==> src/rtl/varint_extract_64.sv <==
// Protobuf varint extractor: scans a tkeep-qualified 64-bit byte stream one lane per cycle and
// packs each varint MSB-first, paced so the downstream decoder sees at most one word per MIN_GAP cycles.
module varint_extract_64 #(
    parameter int DATA_BITS    = 64,
    parameter int ENCODED_BITS = 64,
    parameter int MIN_GAP      = 4
) (
    input  logic                    clk,
    input  logic                    aresetn,
    input  logic                    s_axis_tvalid,
    output logic                    s_axis_tready,
    input  logic [DATA_BITS-1:0]    s_axis_tdata,
    input  logic [DATA_BITS/8-1:0]  s_axis_tkeep,
    input  logic                    s_axis_tlast,
    output logic                    m_axis_tvalid,
    output logic [ENCODED_BITS-1:0] m_axis_tdata,
    output logic [3:0]              m_axis_tuser,
    output logic                    err_overflow,
    output logic                    err_trunc
);

    localparam int GAP_W = (MIN_GAP > 1) ? $clog2(MIN_GAP) : 1;

    typedef enum logic [1:0] {
        S_SCAN = 2'd0,
        S_HOLD = 2'd1,
        S_EMIT = 2'd2
    } state_t;

    state_t                  state;
    logic                    buf_valid;
    logic [DATA_BITS-1:0]    buf_data;
    logic [DATA_BITS/8-1:0]  buf_keep;
    logic                    buf_last;
    logic [2:0]              ptr;
    logic [ENCODED_BITS-1:0] acc;
    logic [3:0]              cnt;
    logic [GAP_W-1:0]        gap_cnt;
    logic                    discard;

    logic                    accept;
    logic                    scan_en;
    logic [2:0]              hi_lane;
    logic [7:0]              lane_byte;
    logic                    lane_keep;
    logic                    release_beat;
    logic                    take;
    logic                    drop;
    logic                    complete;
    logic                    overflow;
    logic                    trunc;
    logic [3:0]              cnt_after;
    logic [2:0]              slot;
    logic [ENCODED_BITS-1:0] acc_wr;
    logic                    buf_valid_n;

    always_comb begin
        hi_lane = 3'd0;
        for (int k = 0; k < DATA_BITS/8; k++) begin
            if (buf_keep[k]) begin
                hi_lane = 3'(k);
            end
        end
    end

    always_comb begin
        accept       = s_axis_tvalid & s_axis_tready;
        scan_en      = buf_valid & (state == S_SCAN);
        lane_byte    = buf_data[{ptr, 3'b000} +: 8];
        lane_keep    = buf_keep[ptr];
        release_beat = scan_en & ((buf_keep == '0) | (ptr == hi_lane));
        take         = scan_en & lane_keep & ~discard;
        drop         = scan_en & lane_keep & discard;
        cnt_after    = cnt + 4'(take);
        complete     = take & ~lane_byte[7];
        overflow     = take & lane_byte[7] & (cnt_after == 4'd8);
        // A tlast release with bytes still collected (including an overflow on that very byte) is a truncation.
        trunc        = release_beat & buf_last & ~complete & (cnt_after != 4'd0);
        slot         = 3'd7 - cnt[2:0];
        acc_wr       = acc;
        acc_wr[{slot, 3'b000} +: 8] = lane_byte;
        if (accept) begin
            buf_valid_n = 1'b1;
        end else if (release_beat) begin
            buf_valid_n = 1'b0;
        end else begin
            buf_valid_n = buf_valid;
        end
    end

    always_ff @(posedge clk or negedge aresetn) begin
        if (!aresetn) begin
            state         <= S_SCAN;
            buf_valid     <= 1'b0;
            buf_data      <= '0;
            buf_keep      <= '0;
            buf_last      <= 1'b0;
            ptr           <= 3'd0;
            acc           <= '0;
            cnt           <= 4'd0;
            gap_cnt       <= '0;
            discard       <= 1'b0;
            s_axis_tready <= 1'b0;
            m_axis_tvalid <= 1'b0;
            m_axis_tdata  <= '0;
            m_axis_tuser  <= 4'd0;
            err_overflow  <= 1'b0;
            err_trunc     <= 1'b0;
        end else begin
            m_axis_tvalid <= 1'b0;
            m_axis_tdata  <= '0;
            m_axis_tuser  <= 4'd0;
            err_overflow  <= overflow;
            err_trunc     <= trunc;
            buf_valid     <= buf_valid_n;
            s_axis_tready <= ~buf_valid_n;

            if (accept) begin
                buf_data <= s_axis_tdata;
                buf_keep <= s_axis_tkeep;
                buf_last <= s_axis_tlast;
            end

            if (release_beat) begin
                ptr <= 3'd0;
            end else if (scan_en) begin
                ptr <= ptr + 1'b1;
            end

            if (release_beat && buf_last) begin
                discard <= 1'b0;
            end else if (overflow) begin
                discard <= 1'b1;
            end else if (drop && !lane_byte[7]) begin
                discard <= 1'b0;
            end

            if (gap_cnt != '0) begin
                gap_cnt <= gap_cnt - 1'b1;
            end

            // Entering EMIT registers the word and starts the gap; tvalid is high for the EMIT cycle only.
            case (state)
                S_SCAN: begin
                    if (overflow || trunc) begin
                        acc <= '0;
                        cnt <= 4'd0;
                    end else if (take) begin
                        acc <= acc_wr;
                        cnt <= cnt_after;
                    end
                    if (complete) begin
                        if (gap_cnt == '0) begin
                            m_axis_tvalid <= 1'b1;
                            m_axis_tdata  <= acc_wr;
                            m_axis_tuser  <= cnt_after;
                            acc           <= '0;
                            cnt           <= 4'd0;
                            gap_cnt       <= GAP_W'(MIN_GAP - 1);
                            state         <= S_EMIT;
                        end else begin
                            state <= S_HOLD;
                        end
                    end
                end
                S_HOLD: begin
                    if (gap_cnt == '0) begin
                        m_axis_tvalid <= 1'b1;
                        m_axis_tdata  <= acc;
                        m_axis_tuser  <= cnt;
                        acc           <= '0;
                        cnt           <= 4'd0;
                        gap_cnt       <= GAP_W'(MIN_GAP - 1);
                        state         <= S_EMIT;
                    end
                end
                S_EMIT: begin
                    state <= S_SCAN;
                end
                default: begin
                    state <= S_SCAN;
                end
            endcase
        end
    end

endmodule

==> config.mk <==
export PLATFORM = asap7
export DESIGN_NAME = varint_extract_64
export DESIGN_NICKNAME = d
export VERILOG_FILES = /design/src/rtl/varint_extract_64.sv
export SDC_FILE = /design/constraint.sdc
export NUM_CORES = 1
export LEC_CHECK = 0
export ABC_AREA = 1
export BUFFER_PORTS_ARGS = -buffer_cell BUFx3_ASAP7_75t_R
export CAP_MARGIN = 10
export CORE_MARGIN = 2
export CORE_UTILIZATION = 60
export CORNER = BC
export DETAILED_ROUTE_END_ITERATION = 16
export PLACE_DENSITY = 0.84
export REMOVE_ABC_BUFFERS = 1
export SLEW_MARGIN = 20
export SYNTH_ARGS = -nofsm -noshare
export SYNTH_HDL_FRONTEND = slang
export SYNTH_SLANG_ARGS = --single-unit
==> constraint.sdc <==
# times in ps, capacitances in fF
create_clock -name clk -period 400 [get_ports clk]
set_clock_uncertainty 10 [all_clocks]
set_input_delay 60 -clock clk [delete_from_list [all_inputs] [get_ports clk]]
set_output_delay 60 -clock clk [all_outputs]
set_load 5 [all_outputs]
==> results of run 1 <==
[area by class of cell]
type / instances / area, sq um
Clock buffer: 42 / 6.68
Clock inverter: 4 / 0.306
Fill cell: 1569 / 80.9
Inverter: 218 / 9.55
Multi-Input combinational cell: 825 / 85.1
Sequential cell: 222 / 84.2
Tap cell: 128 / 3.73
Tie cell: 222 / 9.71
Timing Repair Buffer: 274 / 23.1
[kinds of logic after synthesis]
group	share of synthesized area (%)
flip-flops	45.0
XOR/XNOR	0.343
buffers and inverters	9.48
AND/OR/NAND/NOR	19.0
other	0.0234
AO/OA/AOI/OAI	26.1
[repair_timing]
| item | 4_1_cts | 5_1_grt |
|---|---|---|
| hold buffers | 94 | 0 |
| gates resized for setup | 0 | 0 |
| endpoints found under the hold margin | 79 | 0 |
[metal layers]
| metal | share of wire [%] | wire, um | global-route usage, % | vias to the layer above |
|---|---|---|---|---|
| M5 | 3.4 | 142 | 1.95 | 2 |
| M1 | - | - | - | 5018 |
| M6 | 0 | 0 | 0 | 0 |
| M7 | 0 | 0 | 0 | - |
| M3 | 51 | 2120 | 22.4 | 1011 |
| M2 | 33 | 1360 | 24.0 | 7351 |
| M4 | 12 | 506 | 3.11 | 146 |
[power by group]
part           internal, uW  switching, uW  total (uW)
sequential             1180            231        1410
clock                   426            300         727
combinational          1100           2140        3240
total                  2710           2670        5370
[sequential cells by signal, indices dropped and copies added, names as in the netlist]
register and count:
m_axis_tvalid 1, buf_valid 1, acc 64, ptr 3, s_axis_tready 1, buf_keep 8, buf_last 1, err_overflow 1
discard 1, m_axis_tuser 4, buf_data 64, state 2, cnt 4, gap_cnt 2, m_axis_tdata 64, err_trunc 1
[worst max path at each step]
stage	end	slack (ps)	depth (start not counted)
after CTS	acc[23]$_DFFE_PN0P_	31	14
after global routing	acc[12]$_DFFE_PN0P_	15	14
after global placement	acc[8]$_DFFE_PN0P_	39	14
final	acc[46]$_DFFE_PN0P_	24	11
after floorplan	acc[38]$_DFFE_PN0P_	-350	11
after detailed placement	acc[53]$_DFFE_PN0P_	35	11
[critical path, cell delays in order, from the launching register on]
cell and delay, ps:
DFFASRHQNx1 53, INVx2 18, BUFx3 32, NOR2x2 31, AO22x1 22, OAI21x1 8, NAND2x1 28, NOR2x2 20
NAND2x2 12, AND3x2 51, NAND2x2 41, OAI21x1 17
[cell usage after synthesis (all sizes together)]
master       n
AND4         1
AO21       110
DFFASRHQN  222
OA21        16
XOR2         4
AOI21      111
NAND2      172
AO22         4
AO32         2
NOR3         3
OAI22       65
AND2         9
NOR2       144
TIEHI        1
BUF        103
NAND3        2
OR2          1
OA22         6
OAI21       99
INV        218
AO221       12
AND3        63
AOI22        1
[metrics by stage]
| stage | utilization (%) | area, sq um | setup TNS (ps) | setup WS, ps | std cells |
|---|---|---|---|---|---|
| final | 73.3 | 222 | 0 | 24.2 | 1935 |
| after global routing | 73.3 | 222 | 0 | 15.5 | 1935 |
| after CTS | 73.3 | 222 | 0 | 31.4 | 1935 |
| after detailed placement | 68.8 | 209 | 0 | 34.6 | 1795 |
| after global placement | 68.8 | 209 | 0 | 39.0 | 1795 |
| after floorplan | - | 188 | -29049 | -350 | 1487 |
==> impl_metrics.env, run 1 <==
export IMPL_required_ps=447
export IMPL_cts_tree="done"
export IMPL_port_buffers=147
export IMPL_synth_seq_cells=222
export IMPL_endpoint_kind="register"
export IMPL_yosys_area_top_type="DFFASRHQNx1"
export IMPL_post_cts_setup_buffers=0
export IMPL_synth_area_leaders="DFFASRHQNx1 45%, NAND2x1 7.8%, AOI21x1 6.9%, NOR2x1 6.6%, OAI21x1 6.2%"
export IMPL_ys_seq_area_share_pct=45.0
export IMPL_netlist_area_sq_um=187
export IMPL_power_leakage_uw=0.105
export IMPL_grt_setup_unrepaired="false"
export IMPL_maxCapViolCount=0
export IMPL_wl_um=4130
export IMPL_hold_viol_final=0
export IMPL_insertion_delay_ps=73
export IMPL_die_w_um=21.6
export IMPL_final_cell_mix="222 x DFFASRHQNx1, 222 x TIEHIx1, 217 x INVx1, 170 x BUFx3, 166 x NAND2x1"
export IMPL_total_power_uw=5370
export IMPL_postRouteAntennaNets=0
export IMPL_status="completed"
export IMPL_grt_pass1_vias=12500
export IMPL_clkSinkCount=222
export IMPL_n_antenna_cell=0
export IMPL_wl_per_cell_um=2.13
export IMPL_worstHoldPathType="in2async"
export IMPL_via_count=13500
export IMPL_core_area_sq_um=303
export IMPL_critPathKind="reg2reg"
export IMPL_reg2reg_from="ptr[1]$_DFFE_PN0P_"
export IMPL_drv_slew=0
export IMPL_layout_drive_gt1_share_pct=20.5
export IMPL_synth_top_area_share_pct=45.0
export IMPL_io_pins=148
export IMPL_fin_nets=1865
export IMPL_die_area_sq_um=469
export IMPL_grt_first_pass_wirelength_um=6500
export IMPL_relSlewSlack_pct=39.9
export IMPL_std_cell_rows=64
export IMPL_max_freq_mhz=2660
export IMPL_crit_fanout=19
export IMPL_syn_instance_count=1369
export IMPL_drt_pass1_iterations=4
export IMPL_whs_ps=2.10
export IMPL_fin_crit_ps=376
export IMPL_viasPerCell=6.99
export IMPL_syn_area_per_cell_sq_um=0.137
export IMPL_clk_path_buf_depth=3
export IMPL_startpoint="ptr[1]$_DFFE_PN0P_"
export IMPL_ys_warn_count=1
export IMPL_drc_errors=0
export IMPL_ff2ff_path_depth=11
export IMPL_r2r_end="acc[46]$_DFFE_PN0P_"
export IMPL_path_clk_slew_ps=12
export IMPL_drt_initial_drc_count=329
export IMPL_grt_max_degree=71
export IMPL_ctsHtreeMaxLevel=1
export IMPL_setup_violations=0
export IMPL_hpwl_um=2810
export IMPL_synth_cell_types=30
export IMPL_rrSetupSlack_ps=24
export IMPL_grt_overflow=0
export IMPL_p_per_area_nw_per_um2=24200
export IMPL_area_growth_pct=19.0
export IMPL_worstMarginPinSlew_ps=192
export IMPL_peakVddDrop_uv=13200
export IMPL_start_kind="register"
export IMPL_timing_final_crit_share_pct=93.9
export IMPL_cts_buffers=26
export IMPL_initial_utilization_pct=61.6
export IMPL_root_buffer="BUFx4"
export IMPL_globalplace_congestion=0.558
export IMPL_grt_use_total_pct=10.6
export IMPL_arrival_ps=423
export IMPL_dieHeight_um=21.6
Note: power is estimated with default switching activity, not from simulation.
==> run 2: changes to the inputs <==
--- a/config.mk
+++ b/config.mk
@@ -9,12 +9,11 @@
 export BUFFER_PORTS_ARGS = -buffer_cell BUFx3_ASAP7_75t_R
 export CAP_MARGIN = 10
 export CORE_MARGIN = 2
-export CORE_UTILIZATION = 60
+export CORE_UTILIZATION = 54
 export CORNER = BC
 export DETAILED_ROUTE_END_ITERATION = 16
-export PLACE_DENSITY = 0.84
+export PLACE_DENSITY = 0.8
 export REMOVE_ABC_BUFFERS = 1
-export SLEW_MARGIN = 20
 export SYNTH_ARGS = -nofsm -noshare
 export SYNTH_HDL_FRONTEND = slang
 export SYNTH_SLANG_ARGS = --single-unit
==> constraint.sdc (replaced) <==
# times in ps, capacitances in fF
create_clock -name clk -period 325 [get_ports clk]
set_clock_uncertainty 10 [all_clocks]
set_input_delay 48.75 -clock clk [delete_from_list [all_inputs] [get_ports clk]]
set_output_delay 48.75 -clock clk [all_outputs]
set_load 5 [all_outputs]
==> impl_metrics.env, run 2 (synthesized netlist as in run 1, its figures left out) <==
export IMPL_status="finished, violations left"
export IMPL_violations="setup timing"
export IMPL_whs_ps=8.35
export IMPL_final_cell_mix="222 x DFFASRHQNx1, 222 x TIEHIx1, 217 x INVx1, 190 x BUFx2, 189 x BUFx3"
export IMPL_wl_per_cell_um=2.13
export IMPL_port_buffers=147
export IMPL_grt_pass1_vias=12900
export IMPL_critPathTopFamily="buffers and inverters"
export IMPL_total_power_uw=6770
export IMPL_std_cell_rows=68
export IMPL_die_w_um=22.6
export IMPL_top_regs="acc: 64 flops, buf_data: 64 flops, m_axis_tdata: 64 flops"
export IMPL_placed_cells=1824
export IMPL_grt_use_total_pct=10.2
export IMPL_io_pins=148
export IMPL_pwr_share_comb_pct=62.1
export IMPL_fin_crit_ps=327
export IMPL_globalplace_congestion=0.571
export IMPL_pre_cts_ws_ps=5.82
export IMPL_cp_slowest_cell="DFFASRHQNx1"
export IMPL_path_cells="BUFx6f -> NOR2x2 -> BUFx3 -> AO22x1 -> OAI21x1 -> NAND2x1 -> NOR2x2 -> NAND2x2 -> BUFx6f -> BUFx4f -> OAI22x1"
export IMPL_clkSinkCount=222
export IMPL_power_leakage_uw=0.112
export IMPL_holdPathStages=3
export IMPL_grt_overflow=0
export IMPL_intPower_uw=3430
export IMPL_area_growth_pct=24.0
export IMPL_worstMarginPinSlew_ps=145
export IMPL_via_count=14200
export IMPL_dieHeight_um=22.6
export IMPL_crit_fanout=42
export IMPL_core_area_sq_um=340
export IMPL_ff2ff_path_depth=11
export IMPL_path_clk_slew_ps=12
export IMPL_setup_slack_ps=-1.52
export IMPL_wl_um=4380
export IMPL_cts_tree="done"
export IMPL_reg2reg_from="ptr[0]$_DFFE_PN0P_"
export IMPL_grt_max_degree=54
export IMPL_drv_slew=0
export IMPL_drc_errors=0
export IMPL_fin_nets=1981
export IMPL_maxCapViolCount=0
export IMPL_initial_utilization_pct=55.0
export IMPL_drt_pass1_iterations=4
export IMPL_arrival_ps=380
export IMPL_n_antenna_cell=0
export IMPL_drt_initial_drc_count=279
export IMPL_timing_final_crit_share_pct=100
export IMPL_cts_buffers=26
export IMPL_p_per_area_nw_per_um2=29200
export IMPL_rrSetupSlack_ps=-2
export IMPL_endpoint="m_axis_tdata[17]$_DFF_PN0_"
export IMPL_p_clk_share_pct=12.5
export IMPL_peakVddDrop_uv=11500
export IMPL_postRouteAntennaNets=0
export IMPL_start_kind="register"
export IMPL_r2r_end="m_axis_tdata[17]$_DFF_PN0_"
export IMPL_grt_first_pass_wirelength_um=6840
export IMPL_hpwl_um=2890
export IMPL_p_sw_share_pct=49.4
export IMPL_max_freq_mhz=3060
export IMPL_root_buffer="BUFx4"
export IMPL_setup_violations=2
export IMPL_clk_path_buf_depth=3
export IMPL_power_frac_seq_pct=25.4
export IMPL_power_switching_uw=3340
export IMPL_path_buf_inv=4
export IMPL_worstHoldPathType="in2reg"
export IMPL_die_area_sq_um=511
export IMPL_hold_viol_final=0
export IMPL_max_stage_delay_ps=45
export IMPL_insertion_delay_ps=75
export IMPL_critPathKind="reg2reg"
export IMPL_path_depth=11
export IMPL_layout_cells_non_filler=2057
export IMPL_ctsHtreeMaxLevel=1
export IMPL_required_ps=378
export IMPL_layout_drive_gt1_share_pct=25.2
export IMPL_viasPerCell=6.91
export IMPL_startpoint="ptr[0]$_DFFE_PN0P_"
export IMPL_relSlewSlack_pct=54.8
export IMPL_endpoint_kind="register"
==> run 2: changes by cell type in the layout (fill, tap and decap cells not counted), sizes merged <==
cell	before	now
BUF	316	433
INV	222	218
CKINVDC	0	1
==> run 2: final cells by class <==
| cell class | instances | area [sq um] |
|---|---|---|
| fillers | 1726 | 108 |
| well taps | 136 | 3.97 |
| repair buffers | 390 | 32.7 |
| flip-flops and latches | 222 | 84.2 |
| inverters | 218 | 9.55 |
| clock inverters | 1 | 0.350 |
| tie cells | 222 | 9.71 |
| multi-input cells | 825 | 85.1 |
| clock buffers | 43 | 6.28 |
==> run 2: repair_timing <==
item | 4_1_cts | 5_1_grt
setup buffers | 0 | 9
endpoints found under the setup margin | 1 | 88
endpoints found under the hold margin | 110 | 5
pin swaps | 0 | 6
hold buffers | 177 | 3
resized for setup | 2 | 7
==> run 2: how the worst min path moves through the flow <==
stage	start	to	slack, ps
2_1_floorplan	aresetn	acc[0]$_DFFE_PN0P_	22
3_3_place_gp	acc[31]$_DFFE_PN0P_	m_axis_tdata[31]$_DFF_PN0_	32
3_5_place_dp	acc[25]$_DFFE_PN0P_	m_axis_tdata[25]$_DFF_PN0_	33
4_1_cts	s_axis_tlast	buf_last$_DFFE_PN0P_	0.5
5_1_grt	s_axis_tvalid	buf_valid$_DFF_PN0_	5
6_report	s_axis_tvalid	buf_valid$_DFF_PN0_	8
==> run 2: power by group through the flow <==
stage | combinational [uW] | sequential (uW) | clock, uW
floorplan | 3390 | 1770 | 0
global placement | 3970 | 1730 | 0
detailed placement | 4030 | 1730 | 0
CTS | 4140 | 1720 | 847
global route | 4370 | 1740 | 881
finish | 4200 | 1720 | 845
==> run 2: per-stage QoR <==
stage | cell area (sq um) | utilization [%] | setup TNS [ps]
final | 232 | 68.1 | -2.69
after global routing | 232 | 68.1 | -0.696
after CTS | 230 | 67.8 | 0
after detailed placement | 211 | 62.0 | 0
after global placement | 211 | 62.0 | 0
after floorplan | 188 | - | -43746
==> run 2: routing by layer <==
metal	wire (um)	vias to the layer above	share of wire, %	global-route usage, %
M1	-	5248	-	-
M2	1410	7633	32	23.5
M3	2220	1143	51	21.4
M4	552	182	13	2.10
M5	188	0	4.3	2.52
M7	0	-	0	0
M6	0	0	0	0
==> run 2: worst reg2reg max path: cells and delay by family, from the launching register on <==
family,cells,stage delay (ps)
flip-flops,1,45
AND/OR/NAND/NOR,4,67
AO/OA/AOI/OAI,3,58
buffers and inverters,4,136
==> run 3: changes to the inputs <==
==> constraint.sdc (replaced) <==
# times in ps, capacitances in fF
create_clock -name clk -period 300 [get_ports clk]
set_clock_uncertainty 10 [all_clocks]
set_input_delay 45 -clock clk [delete_from_list [all_inputs] [get_ports clk]]
set_output_delay 45 -clock clk [all_outputs]
set_load 5 [all_outputs]
==> impl_metrics.env, run 3 (synthesized netlist as in run 1, its figures left out) <==
export IMPL_ctsHtreeMaxLevel=1
export IMPL_final_cell_mix="222 x DFFASRHQNx1, 222 x TIEHIx1, 216 x INVx1, 204 x BUFx3, 176 x BUFx2"
export IMPL_rrSetupSlack_ps=-9
export IMPL_status="finished, violations left"
export IMPL_critPathKind="reg2reg"
export IMPL_peakVddDrop_uv=11400
export IMPL_arrival_ps=364
export IMPL_crit_fanout=44
export IMPL_drc_errors=0
export IMPL_startpoint="ptr[1]$_DFFE_PN0P_"
export IMPL_layout_cells_non_filler=2067
export IMPL_viasPerCell=6.83
export IMPL_hold_viol_final=0
export IMPL_wl_um=4360
export IMPL_placed_cells=1841
export IMPL_std_cell_rows=68
export IMPL_path_clk_slew_ps=13
export IMPL_violations="setup timing"
export IMPL_root_buffer="BUFx4"
export IMPL_setup_tns_ps=-37.8
export IMPL_grt_max_degree=63
export IMPL_fin_crit_ps=309
export IMPL_maxCapViolCount=0
export IMPL_route_m4_wl_um=548
export IMPL_drt_pass1_iterations=4
export IMPL_port_buffers=147
export IMPL_relSlewSlack_pct=60.5
export IMPL_power_leakage_uw=0.115
export IMPL_grt_use_total_pct=10.1
export IMPL_cts_tree="done"
export IMPL_start_kind="register"
export IMPL_die_w_um=22.6
export IMPL_area_growth_pct=25.2
export IMPL_max_freq_mhz=3240
export IMPL_fin_nets=1989
export IMPL_grt_first_pass_wirelength_um=6810
export IMPL_wl_per_cell_um=2.11
export IMPL_setup_slack_ps=-8.96
export IMPL_io_pins=148
export IMPL_clk_path_buf_depth=3
export IMPL_drv_slew=0
export IMPL_dpl_cell_area_sq_um=213
export IMPL_core_area_sq_um=340
export IMPL_worstMarginPinSlew_ps=126
export IMPL_drt_initial_drc_count=319
export IMPL_postRouteAntennaNets=0
export IMPL_top_regs="acc: 64 flops, buf_data: 64 flops, m_axis_tdata: 64 flops"
export IMPL_finish_instance_area_sq_um=234
export IMPL_timing_final_crit_share_pct=103
export IMPL_r2r_end="acc[23]$_DFFE_PN0P_"
export IMPL_worstHoldPathType="in2async"
export IMPL_endpoint_kind="register"
export IMPL_dieHeight_um=22.6
export IMPL_wl_m3_um=2240
export IMPL_die_area_sq_um=511
export IMPL_setup_violations=14
export IMPL_hpwl_um=2910
export IMPL_reg2reg_from="ptr[1]$_DFFE_PN0P_"
export IMPL_ff2ff_path_depth=13
export IMPL_clkSinkCount=222
export IMPL_required_ps=355
export IMPL_globalplace_congestion=0.575
export IMPL_m2Wirelength_um=1390
export IMPL_grt_overflow=0
export IMPL_initial_utilization_pct=55.0
export IMPL_p_per_area_nw_per_um2=32300
export IMPL_layout_drive_gt1_share_pct=25.7
export IMPL_via_count=14100
export IMPL_n_antenna_cell=0
export IMPL_insertion_delay_ps=74
export IMPL_grt_setup_unrepaired="true"
export IMPL_grt_pass1_vias=13300
export IMPL_cts_buffers=26
==> run 3: cell types whose count changed in the layout (fill, tap and decap cells not counted), moves of 2 or more <==
cell | previous run | this run
BUFx8 | 30 | 34
BUFx3 | 189 | 204
BUFx6f | 15 | 21
BUFx10 | 0 | 2
BUFx4f | 3 | 0
BUFx2 | 190 | 176
==> run 3: area by class of cell <==
type	count	area, sq um
multi-input cells	825	85.2
well taps	136	3.97
inverters	218	9.58
clock buffers	46	7.07
tie cells	222	9.71
repair buffers	398	34.2
fillers	1656	106
flip-flops and latches	222	84.2
==> run 3: power breakdown <==
part | switching, uW | internal [uW] | leakage, uW
clock network | 396 | 589 | 0.00598
logic | 2960 | 1750 | 0.0854
registers | 286 | 1570 | 0.0239
==> run 3: routing by layer <==
layer | vias to the layer above | global-route usage [%] | part of all wire [%]
M1 | 5266 | - | -
M2 | 7575 | 22.5 | 32
M3 | 1098 | 21.6 | 51
M4 | 185 | 2.42 | 13
M5 | 0 | 2.60 | 4.4
M6 | 0 | 0 | 0
M7 | - | 0 | 0
==> run 3: how the worst max path moves through the flow <==
stage / endpoint
2_1_floorplan: acc[38]$_DFFE_PN0P_
3_3_place_gp: acc[53]$_DFFE_PN0P_
3_5_place_dp: acc[53]$_DFFE_PN0P_
4_1_cts: acc[53]$_DFFE_PN0P_
5_1_grt: acc[24]$_DFFE_PN0P_
6_report: acc[23]$_DFFE_PN0P_
==> run 3: per-stage QoR <==
step	power, uW	worst slack [ps]	hold slack, ps	util (%)
after global routing	7800	-7.93	0.678	68.8
final	7550	-8.96	3.58	68.8
after CTS	7450	0.829	3.68	68.4
after detailed placement	6350	-1.94	33.3	62.6
after floorplan	5560	-450	18.1	-
after global placement	6290	1.57	32.5	62.6
==> run 3: critical path: stages (launching register included) <==
cell and delay (ps):
DFFASRHQNx1 51, BUFx3 20, NOR2x2 10, AOI21x1 11, NAND2x1 9, OAI21x1 13, NOR2x1 17, NAND2x2 23
BUFx3 20, BUFx6f 19, NOR2x1 21, AO21x1 20, NAND2x1 10, OAI21x1 7
==> run 3: timing repair <==
action,4_1_cts,5_1_grt
hold buffers,168,0
hold endpoints to repair,106,0
setup buffers,4,8
pin swaps,3,2
gates resized for setup,1,12
setup endpoints to repair,58,99
gates cloned,0,1
